==> src/rtl/serial_crc_engine.sv <==
// -----------------------------------------------------------------------------
// serial_crc_engine
//   Bit-serial CRC generator / checker for the UART/link datapath.
//   Frame bits are absorbed MSB-first, one per CLK while Active is high, into a
//   left-shifting Galois LFSR. When Active falls the engine either shifts the
//   CRC out serially under Out_en flow control (generate mode) or reports
//   whether the residue is zero (check mode, frame already carries its CRC).
//
// Parameters
//   CRC_WIDTH  CRC register width, 2..32
//   POLY       generator polynomial, implicit x^CRC_WIDTH term omitted
//   SEED       LFSR value at reset, on Init and at every frame start
//
// Ports
//   CLK         in  clock, rising edge
//   Reset       in  asynchronous active-low reset
//   Init        in  synchronous clear, overrides every other input
//   Data        in  serial data bit, sampled while Active=1
//   Active      in  frame-data qualifier, 1->0 ends the frame
//   Mode_check  in  sampled at frame end: 1=check, 0=generate
//   Out_en      in  downstream ready, one CRC bit per cycle with Out_en=1
//   CRC         out serial CRC bit, MSB first
//   CRC_valid   out CRC bit qualifier
//   CRC_last    out marks the final CRC bit (together with CRC_valid)
//   Busy        out high while shifting the CRC out; Active ignored then
//   Crc_done    out one-cycle pulse, check result valid
//   Crc_ok      out check result (residue zero), held until next result
// -----------------------------------------------------------------------------
module serial_crc_engine #(
  parameter int                   CRC_WIDTH = 8,
  parameter logic [CRC_WIDTH-1:0] POLY      = 8'h07,
  parameter logic [CRC_WIDTH-1:0] SEED      = 8'h00
) (
  input  logic CLK,
  input  logic Reset,
  input  logic Init,
  input  logic Data,
  input  logic Active,
  input  logic Mode_check,
  input  logic Out_en,
  output logic CRC,
  output logic CRC_valid,
  output logic CRC_last,
  output logic Busy,
  output logic Crc_done,
  output logic Crc_ok
);

  localparam int                 CNT_W    = $clog2(CRC_WIDTH);
  localparam logic [CNT_W-1:0]   CNT_ZERO = CNT_W'(1'b0);
  localparam logic [CNT_W-1:0]   CNT_INC  = CNT_W'(1'b1);
  // Emission ends on this count, so the counter can never wrap.
  localparam logic [CNT_W-1:0]   CNT_LAST = CNT_W'(CRC_WIDTH - 1);
  localparam logic [CRC_WIDTH-1:0] ZERO_W = {CRC_WIDTH{1'b0}};

  typedef enum logic [1:0] {
    ST_IDLE = 2'd0,
    ST_CALC = 2'd1,
    ST_SEND = 2'd2
  } state_e;

  // One MSB-first Galois LFSR step absorbing data bit d.
  function automatic logic [CRC_WIDTH-1:0] crc_step(
    input logic [CRC_WIDTH-1:0] lfsr,
    input logic                 d
  );
    logic fb;
    fb       = lfsr[CRC_WIDTH-1] ^ d;
    crc_step = {lfsr[CRC_WIDTH-2:0], 1'b0} ^ (fb ? POLY : ZERO_W);
  endfunction

  state_e                 state_q;
  logic [CRC_WIDTH-1:0]   lfsr_q;
  logic [CNT_W-1:0]       cnt_q;
  logic                   crc_q;
  logic                   crc_valid_q;
  logic                   crc_last_q;
  logic                   crc_done_q;
  logic                   crc_ok_q;

  logic [CRC_WIDTH-1:0]   seed_step_d;
  logic [CRC_WIDTH-1:0]   lfsr_step_d;
  logic [CRC_WIDTH-1:0]   lfsr_shift_d;

  // Candidate next LFSR values: first bit of a frame, later bits, emit shift.
  always_comb begin
    seed_step_d  = crc_step(SEED, Data);
    lfsr_step_d  = crc_step(lfsr_q, Data);
    lfsr_shift_d = {lfsr_q[CRC_WIDTH-2:0], 1'b0};
  end

  // Frame FSM with all registered outputs.
  always_ff @(posedge CLK or negedge Reset) begin
    if (!Reset) begin
      state_q     <= ST_IDLE;
      lfsr_q      <= SEED;
      cnt_q       <= CNT_ZERO;
      crc_q       <= 1'b0;
      crc_valid_q <= 1'b0;
      crc_last_q  <= 1'b0;
      crc_done_q  <= 1'b0;
      crc_ok_q    <= 1'b0;
    end else if (Init) begin
      state_q     <= ST_IDLE;
      lfsr_q      <= SEED;
      cnt_q       <= CNT_ZERO;
      crc_q       <= 1'b0;
      crc_valid_q <= 1'b0;
      crc_last_q  <= 1'b0;
      crc_done_q  <= 1'b0;
      crc_ok_q    <= 1'b0;
    end else begin
      // Qualifiers and the done pulse are only high in the cycle that sets them.
      crc_valid_q <= 1'b0;
      crc_last_q  <= 1'b0;
      crc_done_q  <= 1'b0;
      case (state_q)
        ST_IDLE: begin
          if (Active) begin
            lfsr_q  <= seed_step_d;
            state_q <= ST_CALC;
          end
        end
        ST_CALC: begin
          if (Active) begin
            lfsr_q <= lfsr_step_d;
          end else if (Mode_check) begin
            crc_ok_q   <= (lfsr_q == ZERO_W);
            crc_done_q <= 1'b1;
            lfsr_q     <= SEED;
            state_q    <= ST_IDLE;
          end else begin
            cnt_q   <= CNT_ZERO;
            state_q <= ST_SEND;
          end
        end
        ST_SEND: begin
          // Active is deliberately ignored here; Out_en=0 stalls everything.
          if (Out_en) begin
            crc_q       <= lfsr_q[CRC_WIDTH-1];
            crc_valid_q <= 1'b1;
            if (cnt_q == CNT_LAST) begin
              crc_last_q <= 1'b1;
              lfsr_q     <= SEED;
              cnt_q      <= CNT_ZERO;
              state_q    <= ST_IDLE;
            end else begin
              lfsr_q <= lfsr_shift_d;
              cnt_q  <= cnt_q + CNT_INC;
            end
          end
        end
        default: begin
          state_q <= ST_IDLE;
          lfsr_q  <= SEED;
          cnt_q   <= CNT_ZERO;
        end
      endcase
    end
  end

  assign CRC       = crc_q;
  assign CRC_valid = crc_valid_q;
  assign CRC_last  = crc_last_q;
  assign Crc_done  = crc_done_q;
  assign Crc_ok    = crc_ok_q;
  assign Busy      = (state_q == ST_SEND);

endmodule

==> config.mk <==
export PLATFORM = asap7
export DESIGN_NAME = serial_crc_engine
export DESIGN_NICKNAME = d
export VERILOG_FILES = /design/src/rtl/serial_crc_engine.sv
export SDC_FILE = /design/constraint.sdc
export NUM_CORES = 1
export LEC_CHECK = 0
export BUFFER_PORTS_ARGS = -buffer_cell BUFx2_ASAP7_75t_R
export CELL_PAD_IN_SITES_DETAIL_PLACEMENT = 2
export CELL_PAD_IN_SITES_GLOBAL_PLACEMENT = 2
export CORE_MARGIN = 1.5
export CORE_UTILIZATION = 35
export CORNER = BC
export CTS_CLUSTER_SIZE = 20
export DETAILED_ROUTE_END_ITERATION = 10
export PLACE_DENSITY = 0.77
export RECOVER_POWER = 100
export SETUP_SLACK_MARGIN = 10.0
export SLEW_MARGIN = 20
export SYNTH_ARGS = -nofsm -noshare
export SYNTH_HDL_FRONTEND = slang
export SYNTH_SLANG_ARGS = --single-unit
==> constraint.sdc <==
# times in ps, capacitances in fF
create_clock -name CLK -period 240 [get_ports CLK]
set_clock_uncertainty 20 [all_clocks]
set_input_delay 36 -clock CLK [delete_from_list [all_inputs] [get_ports CLK]]
set_output_delay 36 -clock CLK [all_outputs]
set_load 3 [all_outputs]
======== Word level (Yosys, flattened, before mapping) ========
Cells that the tools add are included.
word-level totals
  register bits ........................... 18
  latch bits .............................. 0
  memory bits (writable) .................. 0
  ROM bits ................................ 0
  input bits .............................. 7
  output and inout bits ................... 6
  logic and storage cells ................. 73
  memories kept ........................... 0
cells by class
  add/subtract/negate cells ............... 1
  $mul .................................... 0
  divide/modulo/power cells ............... 0
  magnitude comparators ................... 0
  equality and inequality tests ........... 11
  shift operators ......................... 0
  mux-type cells .......................... 40
  bitwise logic cells ..................... 2
  reduce and logical (&&, ||, !) cells .... 11
operators with widths
  kind                                                                      count
  8-bit 2-to-1 mux                                                          6
  8-bit case mux with 3 select lines                                        1
  3-bit 2-to-1 mux                                                          7
  1-bit 2-to-1 mux                                                          18
  2-bit 2-to-1 mux                                                          6
  3-bit inequality test (second input constant)                             4
  3-bit case mux with 3 select lines                                        1
  8-bit logical NOT                                                         1
  4-bit AND reduction                                                       2
  2-bit nonzero test                                                        4
  8-bit by 3-bit XOR with 8-bit output                                      1
  2-bit case mux with 3 select lines                                        1
  3-bit AND reduction                                                       2
  2-bit inequality test (second input constant)                             2
  4-bit inequality test (second input constant)                             1
  3-bit by 1-bit adder with 3-bit output (second input constant)            1
  3-bit equality test (second input constant)                               1
  3-bit by 2-bit inequality test with 1-bit output (second input constant)  1
  2-bit by 1-bit equality test with 1-bit output (second input constant)    1
  2-bit equality test (second input constant)                               1
  2-bit logical NOT                                                         1
  2-bit AND reduction                                                       1
  1-bit XOR                                                                 1

======== Depth between registers and ports, before layout ========
Gate-level depths: netlist (run 1).
  word-level depth ........................ 6
  gate-level depth with buffers ........... 7
  mapped depth without buffers ............ 5

======== Worst setup path after synthesis (run 1) ========
Ideal clock, no wire load.
  path kind ............................... register -> register
  from .................................... register lfsr_q[7]
  to ...................................... register lfsr_q[1]
  library setup time ...................... 15.4 ps
  arrival time ............................ 148.3 ps
  data required time ...................... 204.6 ps
  slack ................................... 56.3 ps
  stages on the path, launching flop included .. 6
  buffers on the path ..................... 0
  clock period less this slack ............ 183.7 ps
  cells stage by stage .................... DFFASRHQNx1 XOR2x2 AND4x1 AOI21x1 OA211x2 OAI22x1
on the way
  longest elaborated chain between the ends .. 6
RTL lines
  item                                  RTL line  RTL
  from (decl)                           73        logic [CRC_WIDTH-1:0] lfsr_q;
  from (signal assigned)                120       lfsr_q <= seed_step_d;
  from (signal assigned)                126       lfsr_q <= lfsr_step_d;
  from (signal assigned)                148       lfsr_q <= lfsr_shift_d;
  1-bit XOR                             68        fb = lfsr[CRC_WIDTH-1] ^ d;
  3-bit 2-to-1 mux                      69        crc_step = {lfsr[CRC_WIDTH-2:0], 1'b0} ^ (fb ? POLY : ZERO_W);
  8-bit by 3-bit XOR with 8-bit output  69
  8-bit 2-to-1 mux                      125       if (Active) begin
  8-bit case mux with 3 select lines    117       case (state_q)
  8-bit 2-to-1 mux                      103       end else if (Init) begin
No other way between the ends.
A chain may end at the register's enable or synchronous reset.

======== Worst setup path in the final report (run 1) ========
  from .................................... register state_q[1]
  to ...................................... output port Busy
on the way
  longest elaborated chain between the ends .. 1
RTL lines
  item                    RTL line  RTL
  from (decl)             72        state_e state_q;
  from (signal assigned)  95        state_q <= ST_IDLE;
  from (signal assigned)  104       state_q <= ST_IDLE;
  from (signal assigned)  121       state_q <= ST_CALC;
  2-bit equality test     167       assign Busy = (state_q == ST_SEND);
  to (decl)               44        output logic Busy,
No other way between the ends.

==> impl_results.md, run 1 <==
- Setup crit end kind: output port
- CP max stage cell: DFFASRHQNx1
- Worst-Skew Late Latency: 32 ps
- Sequential power share: 45.1%
- 1st-iter DRT viols: 25
- Syn Area/Cell: roughly 0.14 µm²
- TritonCTS buffer count: 3
- Adder-cell share of the synthesized area: 0%
- GRT Resource Usage Total: ~4.2%
- Router iterations before antenna repair: 2
- WL per Instance: 1.62 µm
- Rel. slew slack: approximately four fifths
- Utilization after layout: 44.3%
- Fmax: 4570 MHz
- Combinational family with the most area after synthesis: simple AND/OR/NAND/NOR gates
- Num ports: 13
- Final setup TNS: 0 ps
- Final Non-Filler Cells: 180
- Library cells used by synthesis: 25
- Cell area power density: between 9000 and 10000 nW/µm²
- Nets: 143
- Compound-Gate Fraction of Synth Area: between 20% and 30%
- Lkg Pwr: 7.55 nW
- Vias in the first global route: just over 1000
- Die Y: about 9.4 µm
- Setup Crit Path Kind: reg -> out
- Slowest cell delay on critical path: roughly 70 ps
- Core area: approximately 40 µm²
- Cells taking the most area after synthesis: DFFASRHQNx1 (47%), OAI22x1 (8.0%), INVx1 (4.8%)
- Net Sw Frac: a little under two fifths
- Total wire length: about 300 µm
- DP Cell Count: between 150 and 200
- Detailed Place HPWL: 234 µm
- Worst-Margin Slew: 67.2 ps
- Status: complete, no violations
- Pre-CTS setup slack: between 30 and 40 ps
- Sequential share of the synthesized area: between 40% and 50%
- Cell Chain, Critical Path: INVx4, AND2x2, BUFx2
- Post-place instance area: ~17 µm²
- HP Class: in -> reg
- Post-Syn Area: between 10 and 15 µm²
- Clock transition at the registers of the reported paths: ~22 ps
- Worst hold slack: between 4 and 5 ps
- Routability cong.: slightly below 0.5
- Area leader, netlist: DFFASRHQNx1
- Internal power: approximately 100 µW
- Setup ws final: approximately 21 ps
- GRT overflow: 0
- Chip width: 9.43 µm
- Share of cells above drive strength 1: just under 30%
- CTS root buf: BUFx2
- Setup crit start kind: flop
- Final hold viol count: 0
- Synth warn: 1
- Row Count: 23
- Post-route ant nets: 0
- WP data arrival: ~160 ps
- Total power: 160 µW
- DIE AREA: a little under 90 µm²
- H-Tree Depth: 1
- Simple-Gate Fraction of Synth Area: between 20% and 30%
- DRC violations left: 0
- RSZ-0062 raised after global routing: no
- Clk sink count: 18
- Worst-path maximum fanout: 9
- I/O Buffers: 12
- Vias after detailed routing: 1019
- Setup violators final: 0
- Max Cap Viol: 0
- Vias/cell: 5.66
- First-pass GRT wire length: around 480 µm
- Final Instance Area: between 15 and 20 µm²
- Pin count of the biggest net entering global routing: 16
- Psw: 59.2 µW
- Comb pwr share: 23.6%
- Final antenna diode count: 0
- Clock power frac: 31.2%
- CP required: approximately 180 ps
- TritonCTS clock tree: built
- Final min period: approximately 220 ps
- Peak VDD IR: 2530 µV
- Synth Instances: 100
- Post-CTS sizing: 0
- #FFs+latches synth: 18
- Synthesis-to-layout area growth: 20.8%
- Final-report max-slew violation count: 0
- Longest Clk Path Bufs: 2
- Starting Density: a little over a third
- Top-area cell type share of the netlist area: between 40% and 50%
- Post-synthesis xor/xnor area fraction: under 10%
- Period Utilization, post-route: about nine tenths
cells by family (layout without fill, tap and decap cells):
| kind of cell | after synthesis | after routing |
|---|---|---|
| and+or+nand+nor | 33 | 33 |
| AOI/OAI and AO/OA | 25 | 25 |
| buffers and inverters | 22 | 39 |
| DFF | 18 | 18 |
| other | 1 | 18 |
| xor gates and xnor gates | 1 | 1 |
cell usage after synthesis:
cell type / instances
AND2x2: 4
AND2x4: 1
AND3x1: 5
AND4x1: 3
AND5x1: 2
AO21x1: 4
AO32x1: 2
AOI21x1: 1
BUFx3: 3
BUFx6f: 2
DFFASRHQNx1: 18
INVx1: 16
INVx4: 1
NAND2x1: 6
NAND2x2: 1
NOR2x1: 3
OA211x2: 5
OA21x2: 4
OAI21x1: 1
OAI22x1: 8
OR2x2: 1
OR3x1: 4
OR4x1: 3
TIEHIx1: 1
XOR2x2: 1
power groups by stage:
stage          registers [mW]  clock network (mW)  logic, mW
2_1_floorplan          0.0728                   0     0.0314
3_5_place_dp           0.0746                   0     0.0365
4_1_cts                0.0724              0.0510     0.0384
3_3_place_gp           0.0745                   0     0.0360
5_1_grt                0.0726              0.0543     0.0399
6_report               0.0723              0.0500     0.0379
registers in the layout (all words and copies together) (netlist names):
register   flops
Crc_ok         1
lfsr_q         8
CRC_last       1
CRC            1
Crc_done       1
CRC_valid      1
state_q        2
cnt_q          3
critical path, delay by kind of cell, from the launching register on:
kind	cells	cell delay, ps
DFF	1	70
buffers and inverters	2	36
and+or+nand+nor	1	22
worst paths after layout:
path	startpoint	endpoint	slack [ps]	cells past startpoint
hold / removal	Init	lfsr_q[0]	4	3
min in group asynchronous	Reset	lfsr_q[7]	9	3
setup reg to reg	state_q[1]	lfsr_q[4]	31	5
hold reg to reg	lfsr_q[5]	lfsr_q[6]	23	1
max in group asynchronous	Reset	cnt_q[0]	153	4
setup / recovery	state_q[1]	Busy	21	3
layer usage:
metal,vias up,global-route usage [%],routed length (µm)
M7,-,0,0
M6,0,0,0
M5,0,1.71,8
M4,6,0.965,13
M3,30,8.40,143
M2,587,9.26,127
M1,396,-,-
cell type report:
| cell class | instances | area (µm²) |
|---|---|---|
| Fill cell | 267 | 22.1 |
| Sequential cell | 18 | 6.82 |
| Multi-Input combinational cell | 59 | 6.17 |
| Timing Repair Buffer | 19 | 1.39 |
| Tap cell | 46 | 1.34 |
| Inverter | 17 | 0.787 |
| Tie cell | 18 | 0.787 |
| Clock buffer | 3 | 0.219 |
cell usage in the layout (no fill, tap or decap), drive strengths merged, types with 2 or more instances in the layout:
cell type	count
INV	17
AND5	2
OAI22	8
OA21	4
NAND2	7
AND3	5
AO32	2
AND4	3
BUF	22
AND2	5
OR3	4
OR4	3
NOR2	3
AO21	4
OA211	5
TIEHI	18
DFFASRHQN	18
what timing repair did:
item	4_1_cts	5_1_grt
hold buffers	5	1
hold endpoints to repair	21	1
setup buffers	0	0
Power figures use the tool's default switching activity.
==> inputs of run 2 (changes only) <==
--- a/config.mk
+++ b/config.mk
@@ -11,6 +11,7 @@
 export CORE_MARGIN = 1.5
 export CORE_UTILIZATION = 35
 export CORNER = BC
+export CTS_BUF_LIST = BUFx8_ASAP7_75t_R BUFx16f_ASAP7_75t_R
 export CTS_CLUSTER_SIZE = 20
 export DETAILED_ROUTE_END_ITERATION = 10
 export PLACE_DENSITY = 0.77
==> run 2 against run 1 <==
  * The flow now finishes with violations (negative hold slack)
  * Register-to-register slack gained 2 ps
  * Power grew 25%
  * Clock-buffer cell count is the same
  * Final cell count shrank 2.2%
  * Sequential cell count is the same
  * Critical endpoint unchanged
  * Largest cell class unchanged
  * Largest power group is now the clock network
==> impl_results.md, run 2 (synthesis results as in run 1) <==
- Status: finished with violations (was complete, no violations)
- Violated checks: negative hold slack
- DIE AREA: 89.0 µm² (unchanged)
- R2r endpoint: lfsr_q[6] (was lfsr_q[4])
- TritonCTS buffer count: 3 (unchanged)
- Setup crit end kind: output port (unchanged)
- Row Count: 23 (unchanged)
- CP max stage cell: DFFASRHQNx1 (unchanged)
- Reg2Reg Depth: 5 (unchanged)
- Period Utilization, post-route: 89.8% (was 91.2%)
- Num ports: 13 (unchanged)
- Longest Clk Path Bufs: 2 (unchanged)
- Worst path top cell family by delay: flip-flops (unchanged)
- DRC violations left: 0 (unchanged)
- Nets: 139 (was 143)
- Router iterations before antenna repair: 2 (unchanged)
- WP data arrival: 160 ps (was 163 ps)
- Final Instance Area: 17.5 µm² (about the same)
- Synthesis-to-layout area growth: 20.9% (was 20.8%)
- Worst-path maximum fanout: 9 (unchanged)
- Routability cong.: 0.490 (unchanged)
- Fmax: 4640 MHz (was 4570 MHz)
- Clock transition at the registers of the reported paths: 11 ps (was 22 ps)
- RR Startpoint: state_q[1] (unchanged)
- Most frequent cells in the layout: DFFASRHQNx1 (18), TIEHIx1 (18), INVx1 (16) (was BUFx2 (22), DFFASRHQNx1 (18), TIEHIx1 (18))
- WL per Instance: 1.61 µm (was 1.62 µm)
- Worst-Margin Slew: 66.2 ps (was 67.2 ps)
- Detailed Place HPWL: 234 µm (unchanged)
- Cell Chain, Critical Path: INVx4, AND2x2, BUFx2 (unchanged)
- Final-report max-slew violation count: 0 (unchanged)
- Post-place instance area: 17.0 µm² (unchanged)
- Buf/Inv on CP: 2 (unchanged)
- Chip width: 9.43 µm (unchanged)
- R2r setup slk: 33 ps (was 31 ps)
- Cell area power density: 11400 nW/µm² (was 9150 nW/µm²)
- Core area: 39.6 µm² (unchanged)
- Slowest cell delay on critical path: 67 ps (was 70 ps)
- Pin count of the biggest net entering global routing: 19 (was 16)
- CTS root buf: BUFx8 (was BUFx2)
- RSZ-0062 raised after global routing: no (unchanged)
- Clk sink count: 18 (unchanged)
- Largest Register: lfsr_q (unchanged)
- Max Cap Viol: 0 (unchanged)
- Share of cells above drive strength 1: 26.9% (was 29.1%)
- I/O Buffers: 12 (unchanged)
- 1st-iter DRT viols: 11 (was 25)
- Vias/cell: 5.51 (was 5.66)
- First-pass GRT wire length: 474 µm (was 482 µm)
- Final min period: 216 ps (was 219 ps)
- TritonCTS clock tree: built (unchanged)
- Vias after detailed routing: 969 (was 1019)
- Utilization after layout: 44.3% (about the same)
- Vias in the first global route: 994 (was 1027)
- H-Tree Depth: 1 (unchanged)
- Worst-Skew Late Latency: 33 ps (was 32 ps)
- GRT Resource Usage Total: 4.13% (was 4.19%)
- DR WL M4: 13 µm (unchanged)
- Setup Crit Path Kind: reg -> out (unchanged)
- Worst hold slack: -0.529 ps (was 4.27 ps)
- CP required: 184 ps (about the same)
- Peak VDD IR: 3440 µV (was 2530 µV)
- Rel. slew slack: 79.3% (was 79.0%)
- Total wire length: 283 µm (was 292 µm)
- Biggest regs: lfsr_q x8, cnt_q x3, state_q x2 (unchanged)
- Final setup TNS: 0 ps (unchanged)
- Lkg Pwr: 7.70 nW (was 7.55 nW)
- M3 wire length: 136 µm (was 143 µm)
- Starting Density: 36.6% (unchanged)
- Die Y: 9.43 µm (unchanged)
- HP Class: in -> async (was in -> reg)
- Final hold viol count: 3 (was 0)
- CP startpoint: state_q[1] (unchanged)
- Setup crit start kind: flop (unchanged)
- Setup violators final: 0 (unchanged)
- Worst path depth: 3 (unchanged)
- Post-CTS Setup Inserts: 0 (unchanged)
- Wire length on M2: 123 µm (was 127 µm)
- GRT overflow: 0 (unchanged)
- Post-route ant nets: 0 (unchanged)
- Number of flip-flops in the largest register: 8 (unchanged)
- Final antenna diode count: 0 (unchanged)
## run 2: cell count changes in the layout (fill, tap and decap cells not counted)
cell,delta
BUFx8,+3
BUFx2,-7
## run 2: cell type report
type	instances	area (µm²)
multi-input combinational	59	6.17
clock buffer	3	0.525
timing repair buffer	15	1.09
sequential	18	6.82
tie	18	0.787
inverter	17	0.787
fill	261	22.0
tap	46	1.34
## run 2: power by group
| part | switching, mW | total [mW] | internal [mW] | leakage [nW] |
|---|---|---|---|---|
| Combinational | 0.0217 | 0.0363 | 0.0146 | 5.42 |
| Clock | 0.0339 | 0.0906 | 0.0567 | 0.457 |
| Sequential | 0.00412 | 0.0731 | 0.0690 | 1.82 |
## run 2: worst max path at each step
stage / endpoint
6_report: Busy
3_5_place_dp: lfsr_q[2]
4_1_cts: Busy
5_1_grt: Busy
3_3_place_gp: lfsr_q[3]
2_1_floorplan: lfsr_q[1]
## run 2: repair_timing
action                                  4_1_cts  5_1_grt
hold buffers                                  2        0
endpoints found under the hold margin        20        0
endpoints found under the setup margin        0        0
resized for setup                             0        0
## run 2: stage by stage
step	power [mW]	setup slack (ps)	cells
after floorplan	0.104	56.3	117
after global placement	0.110	41.9	171
after detailed placement	0.111	37.9	171
after CTS	0.203	27.5	176
after global routing	0.208	18.5	176
final	0.200	24.4	176
## run 2: routing by layer
metal | global-route usage, % | part of all wire, % | vias up
M4 | 0.919 | 4.6 | 6
M3 | 7.90 | 48 | 27
M2 | 9.34 | 43 | 548
M5 | 2.00 | 3.5 | 0
M1 | - | - | 388
M6 | 0 | 0 | 0
M7 | 0 | 0 | -
==> inputs of run 3 (changes only) <==
--- a/config.mk
+++ b/config.mk
@@ -14,7 +14,7 @@
 export CTS_BUF_LIST = BUFx8_ASAP7_75t_R BUFx16f_ASAP7_75t_R
 export CTS_CLUSTER_SIZE = 20
 export DETAILED_ROUTE_END_ITERATION = 10
-export PLACE_DENSITY = 0.77
+export PLACE_DENSITY_LB_ADDON = 0.1
 export RECOVER_POWER = 100
 export SETUP_SLACK_MARGIN = 10.0
 export SLEW_MARGIN = 20
==> run 3 against run 2 <==
  * The run now ends clean
  * Setup slack improved by 1.4 ps
  * Utilization increased by 0.96 points
  * Final cell count increased by 1.7%
  * Design area increased by 2.2%
  * Clock power increased by 24%
  * Clock-buffer cell count increased by 1
==> impl_results.md, run 3 (synthesis results as in run 1) <==
- Psw: 63.8 µW (was 59.7 µW)
- Largest Register: lfsr_q (unchanged)
- Router iterations before antenna repair: 2 (unchanged)
- H-Tree Depth: 1 (unchanged)
- Nets: 141 (was 139)
- Cell area power density: 12500 nW/µm² (was 11400 nW/µm²)
- HP Class: in -> reg (was in -> async)
- Clock power frac: 50.3% (was 45.3%)
- CP required: 184 ps (about the same)
- Row Count: 23 (unchanged)
- Internal power: 159 µW (was 140 µW)
- First-pass GRT wire length: 482 µm (was 474 µm)
- Pin count of the biggest net entering global routing: 19 (unchanged)
- Post-route ant nets: 0 (unchanged)
- Utilization after layout: 45.2% (was 44.3%)
- TritonCTS clock tree: built (unchanged)
- Setup ws final: 25.7 ps (was 24.4 ps)
- Routability cong.: 0.465 (was 0.490)
- TritonCTS buffer count: 3 (unchanged)
- M3 usage in global routing: 8.89% (was 7.90%)
- Clk sink count: 18 (unchanged)
- GRT overflow: 0 (unchanged)
- Die Y: 9.43 µm (unchanged)
- CP max stage cell: DFFASRHQNx1 (unchanged)
- GRT Resource Usage Total: 4.29% (was 4.13%)
- WL per Instance: 1.64 µm (was 1.61 µm)
- Setup Crit Path Kind: reg -> out (unchanged)
- Final-report max-slew violation count: 0 (unchanged)
- Biggest regs: lfsr_q x8, cnt_q x3, state_q x2 (unchanged)
- Worst-path maximum fanout: 9 (unchanged)
- I/O Buffers: 12 (unchanged)
- 1st-iter DRT viols: 11 (unchanged)
- Final min period: 214 ps (was 216 ps)
- DRC violations left: 0 (unchanged)
- Peak VDD IR: 3930 µV (was 3440 µV)
- Total wire length: 293 µm (was 283 µm)
- RSZ-0062 raised after global routing: no (unchanged)
- Slowest cell delay on critical path: 67 ps (about the same)
- Status: complete, no violations (was finished with violations)
- Setup crit end kind: output port (unchanged)
- Worst-Skew Late Latency: 34 ps (was 33 ps)
- Synthesis-to-layout area growth: 23.5% (was 20.9%)
- CP startpoint: state_q[1] (unchanged)
- Vias in the first global route: 1005 (was 994)
- M2 Usage GRT: 9.25% (was 9.34%)
- RR Startpoint: state_q[1] (unchanged)
- Fillcell total: 272 (was 261)
- M4 Track Usage GR: 1.47% (was 0.919%)
- Setup crit start kind: flop (unchanged)
- Longest Clk Path Bufs: 2 (unchanged)
- Vias/cell: 5.64 (was 5.51)
- Worst-Margin Slew: 65.6 ps (was 66.2 ps)
- Final hold viol count: 0 (was 3)
- CTS root buf: BUFx8 (unchanged)
- Number of flip-flops in the largest register: 8 (unchanged)
- Share of cells above drive strength 1: 29.3% (was 26.9%)
- Setup violators final: 0 (unchanged)
- Final setup TNS: 0 ps (unchanged)
- Fmax: 4670 MHz (was 4640 MHz)
- Pre-CTS setup slack: 39.9 ps (was 37.9 ps)
- Chip width: 9.43 µm (unchanged)
- Max Cap Viol: 0 (unchanged)
- Final antenna diode count: 0 (unchanged)
- Layer with the highest usage: M2 (unchanged)
- Total power: 223 µW (was 200 µW)
- Post-place instance area: 17.1 µm² (was 17.0 µm²)
- Lkg Pwr: 8.02 nW (was 7.70 nW)
- Detailed Place HPWL: 238 µm (was 234 µm)
- Clock transition at the registers of the reported paths: 12 ps (was 11 ps)
- Vias after detailed routing: 1010 (was 969)
- Sequential power share: 32.7% (was 36.5%)
- Post-CTS Setup Inserts: 0 (unchanged)
- Cell Chain, Critical Path: INVx4, AND2x2, BUFx2 (unchanged)
- Num ports: 13 (unchanged)
- Final Instance Area: 17.9 µm² (was 17.5 µm²)
- Starting Density: 36.6% (unchanged)
- Hold path start: Active
- Core area: 39.6 µm² (unchanged)
- WP data arrival: 158 ps (was 160 ps)
- Net Sw Frac: 28.6% (was 29.9%)
- Rel. slew slack: 79.5% (was 79.3%)
- Comb pwr share: 17.0% (was 18.1%)
- DIE AREA: 89.0 µm² (unchanged)
- Period Utilization, post-route: 89.3% (was 89.8%)
- Most frequent cells in the layout: DFFASRHQNx1 (18), TIEHIx1 (18), BUFx2 (17) (was DFFASRHQNx1 (18), TIEHIx1 (18), INVx1 (16))
-- run 3: final cells by class --
class                   count  area (µm²)  share of cell area, %
multi-input cells          59        6.23                   34.8
clock buffers               4       0.700                   3.91
inverters                  17       0.787                   4.40
tie cells                  18       0.787                   4.40
repair buffers             17        1.24                   6.92
well taps                  46        1.34                   7.49
flip-flops and latches     18        6.82                   38.1
-- run 3: metal layers --
metal | part of all wire (%) | vias to the layer above | routed length (µm)
M1 | - | 393 | -
M2 | 42 | 574 | 122
M3 | 51 | 35 | 148
M4 | 6.1 | 8 | 18
M5 | 1.4 | 0 | 4
M6 | 0 | 0 | 0
M7 | 0 | - | 0
-- run 3: metrics by stage --
step | hold slack, ps | instances
final | 1.52 | 179
after CTS | 1.06 | 178
after detailed placement | 22.3 | 172
after global placement | 22.4 | 172
after floorplan | -0.903 | 117
after global routing | 1.38 | 179
-- run 3: critical path, delay by kind of cell, from the launching register on --
kind	cells	cell delay, ps
buf+inv	2	35
simple gates	1	21
flops	1	67
-- run 3: path summary, 6_finish.rpt --
path                               to  slack [ps]  depth (start not counted)
setup / recovery                 Busy          26                          3
hold / removal             state_q[0]           2                          2
setup reg to reg            lfsr_q[1]          29                          5
hold reg to reg             lfsr_q[7]          24                          1
max in group asynchronous   lfsr_q[6]         173                          3
min in group asynchronous  state_q[1]           9                          3
-- run 3: timing repair --
item                                    in CTS  in global routing
hold buffers                                 2                  1
endpoints found under the hold margin       20                  2
gates resized for setup                      0                  0
endpoints found under the setup margin       0                  0
-- run 3: power groups by stage --
stage | sequential, mW | combinational (mW) | clock [mW]
2_1_floorplan | 0.0728 | 0.0314 | 0
3_3_place_gp | 0.0744 | 0.0371 | 0
3_5_place_dp | 0.0745 | 0.0373 | 0
4_1_cts | 0.0730 | 0.0382 | 0.114
5_1_grt | 0.0731 | 0.0400 | 0.117
6_report | 0.0729 | 0.0379 | 0.112
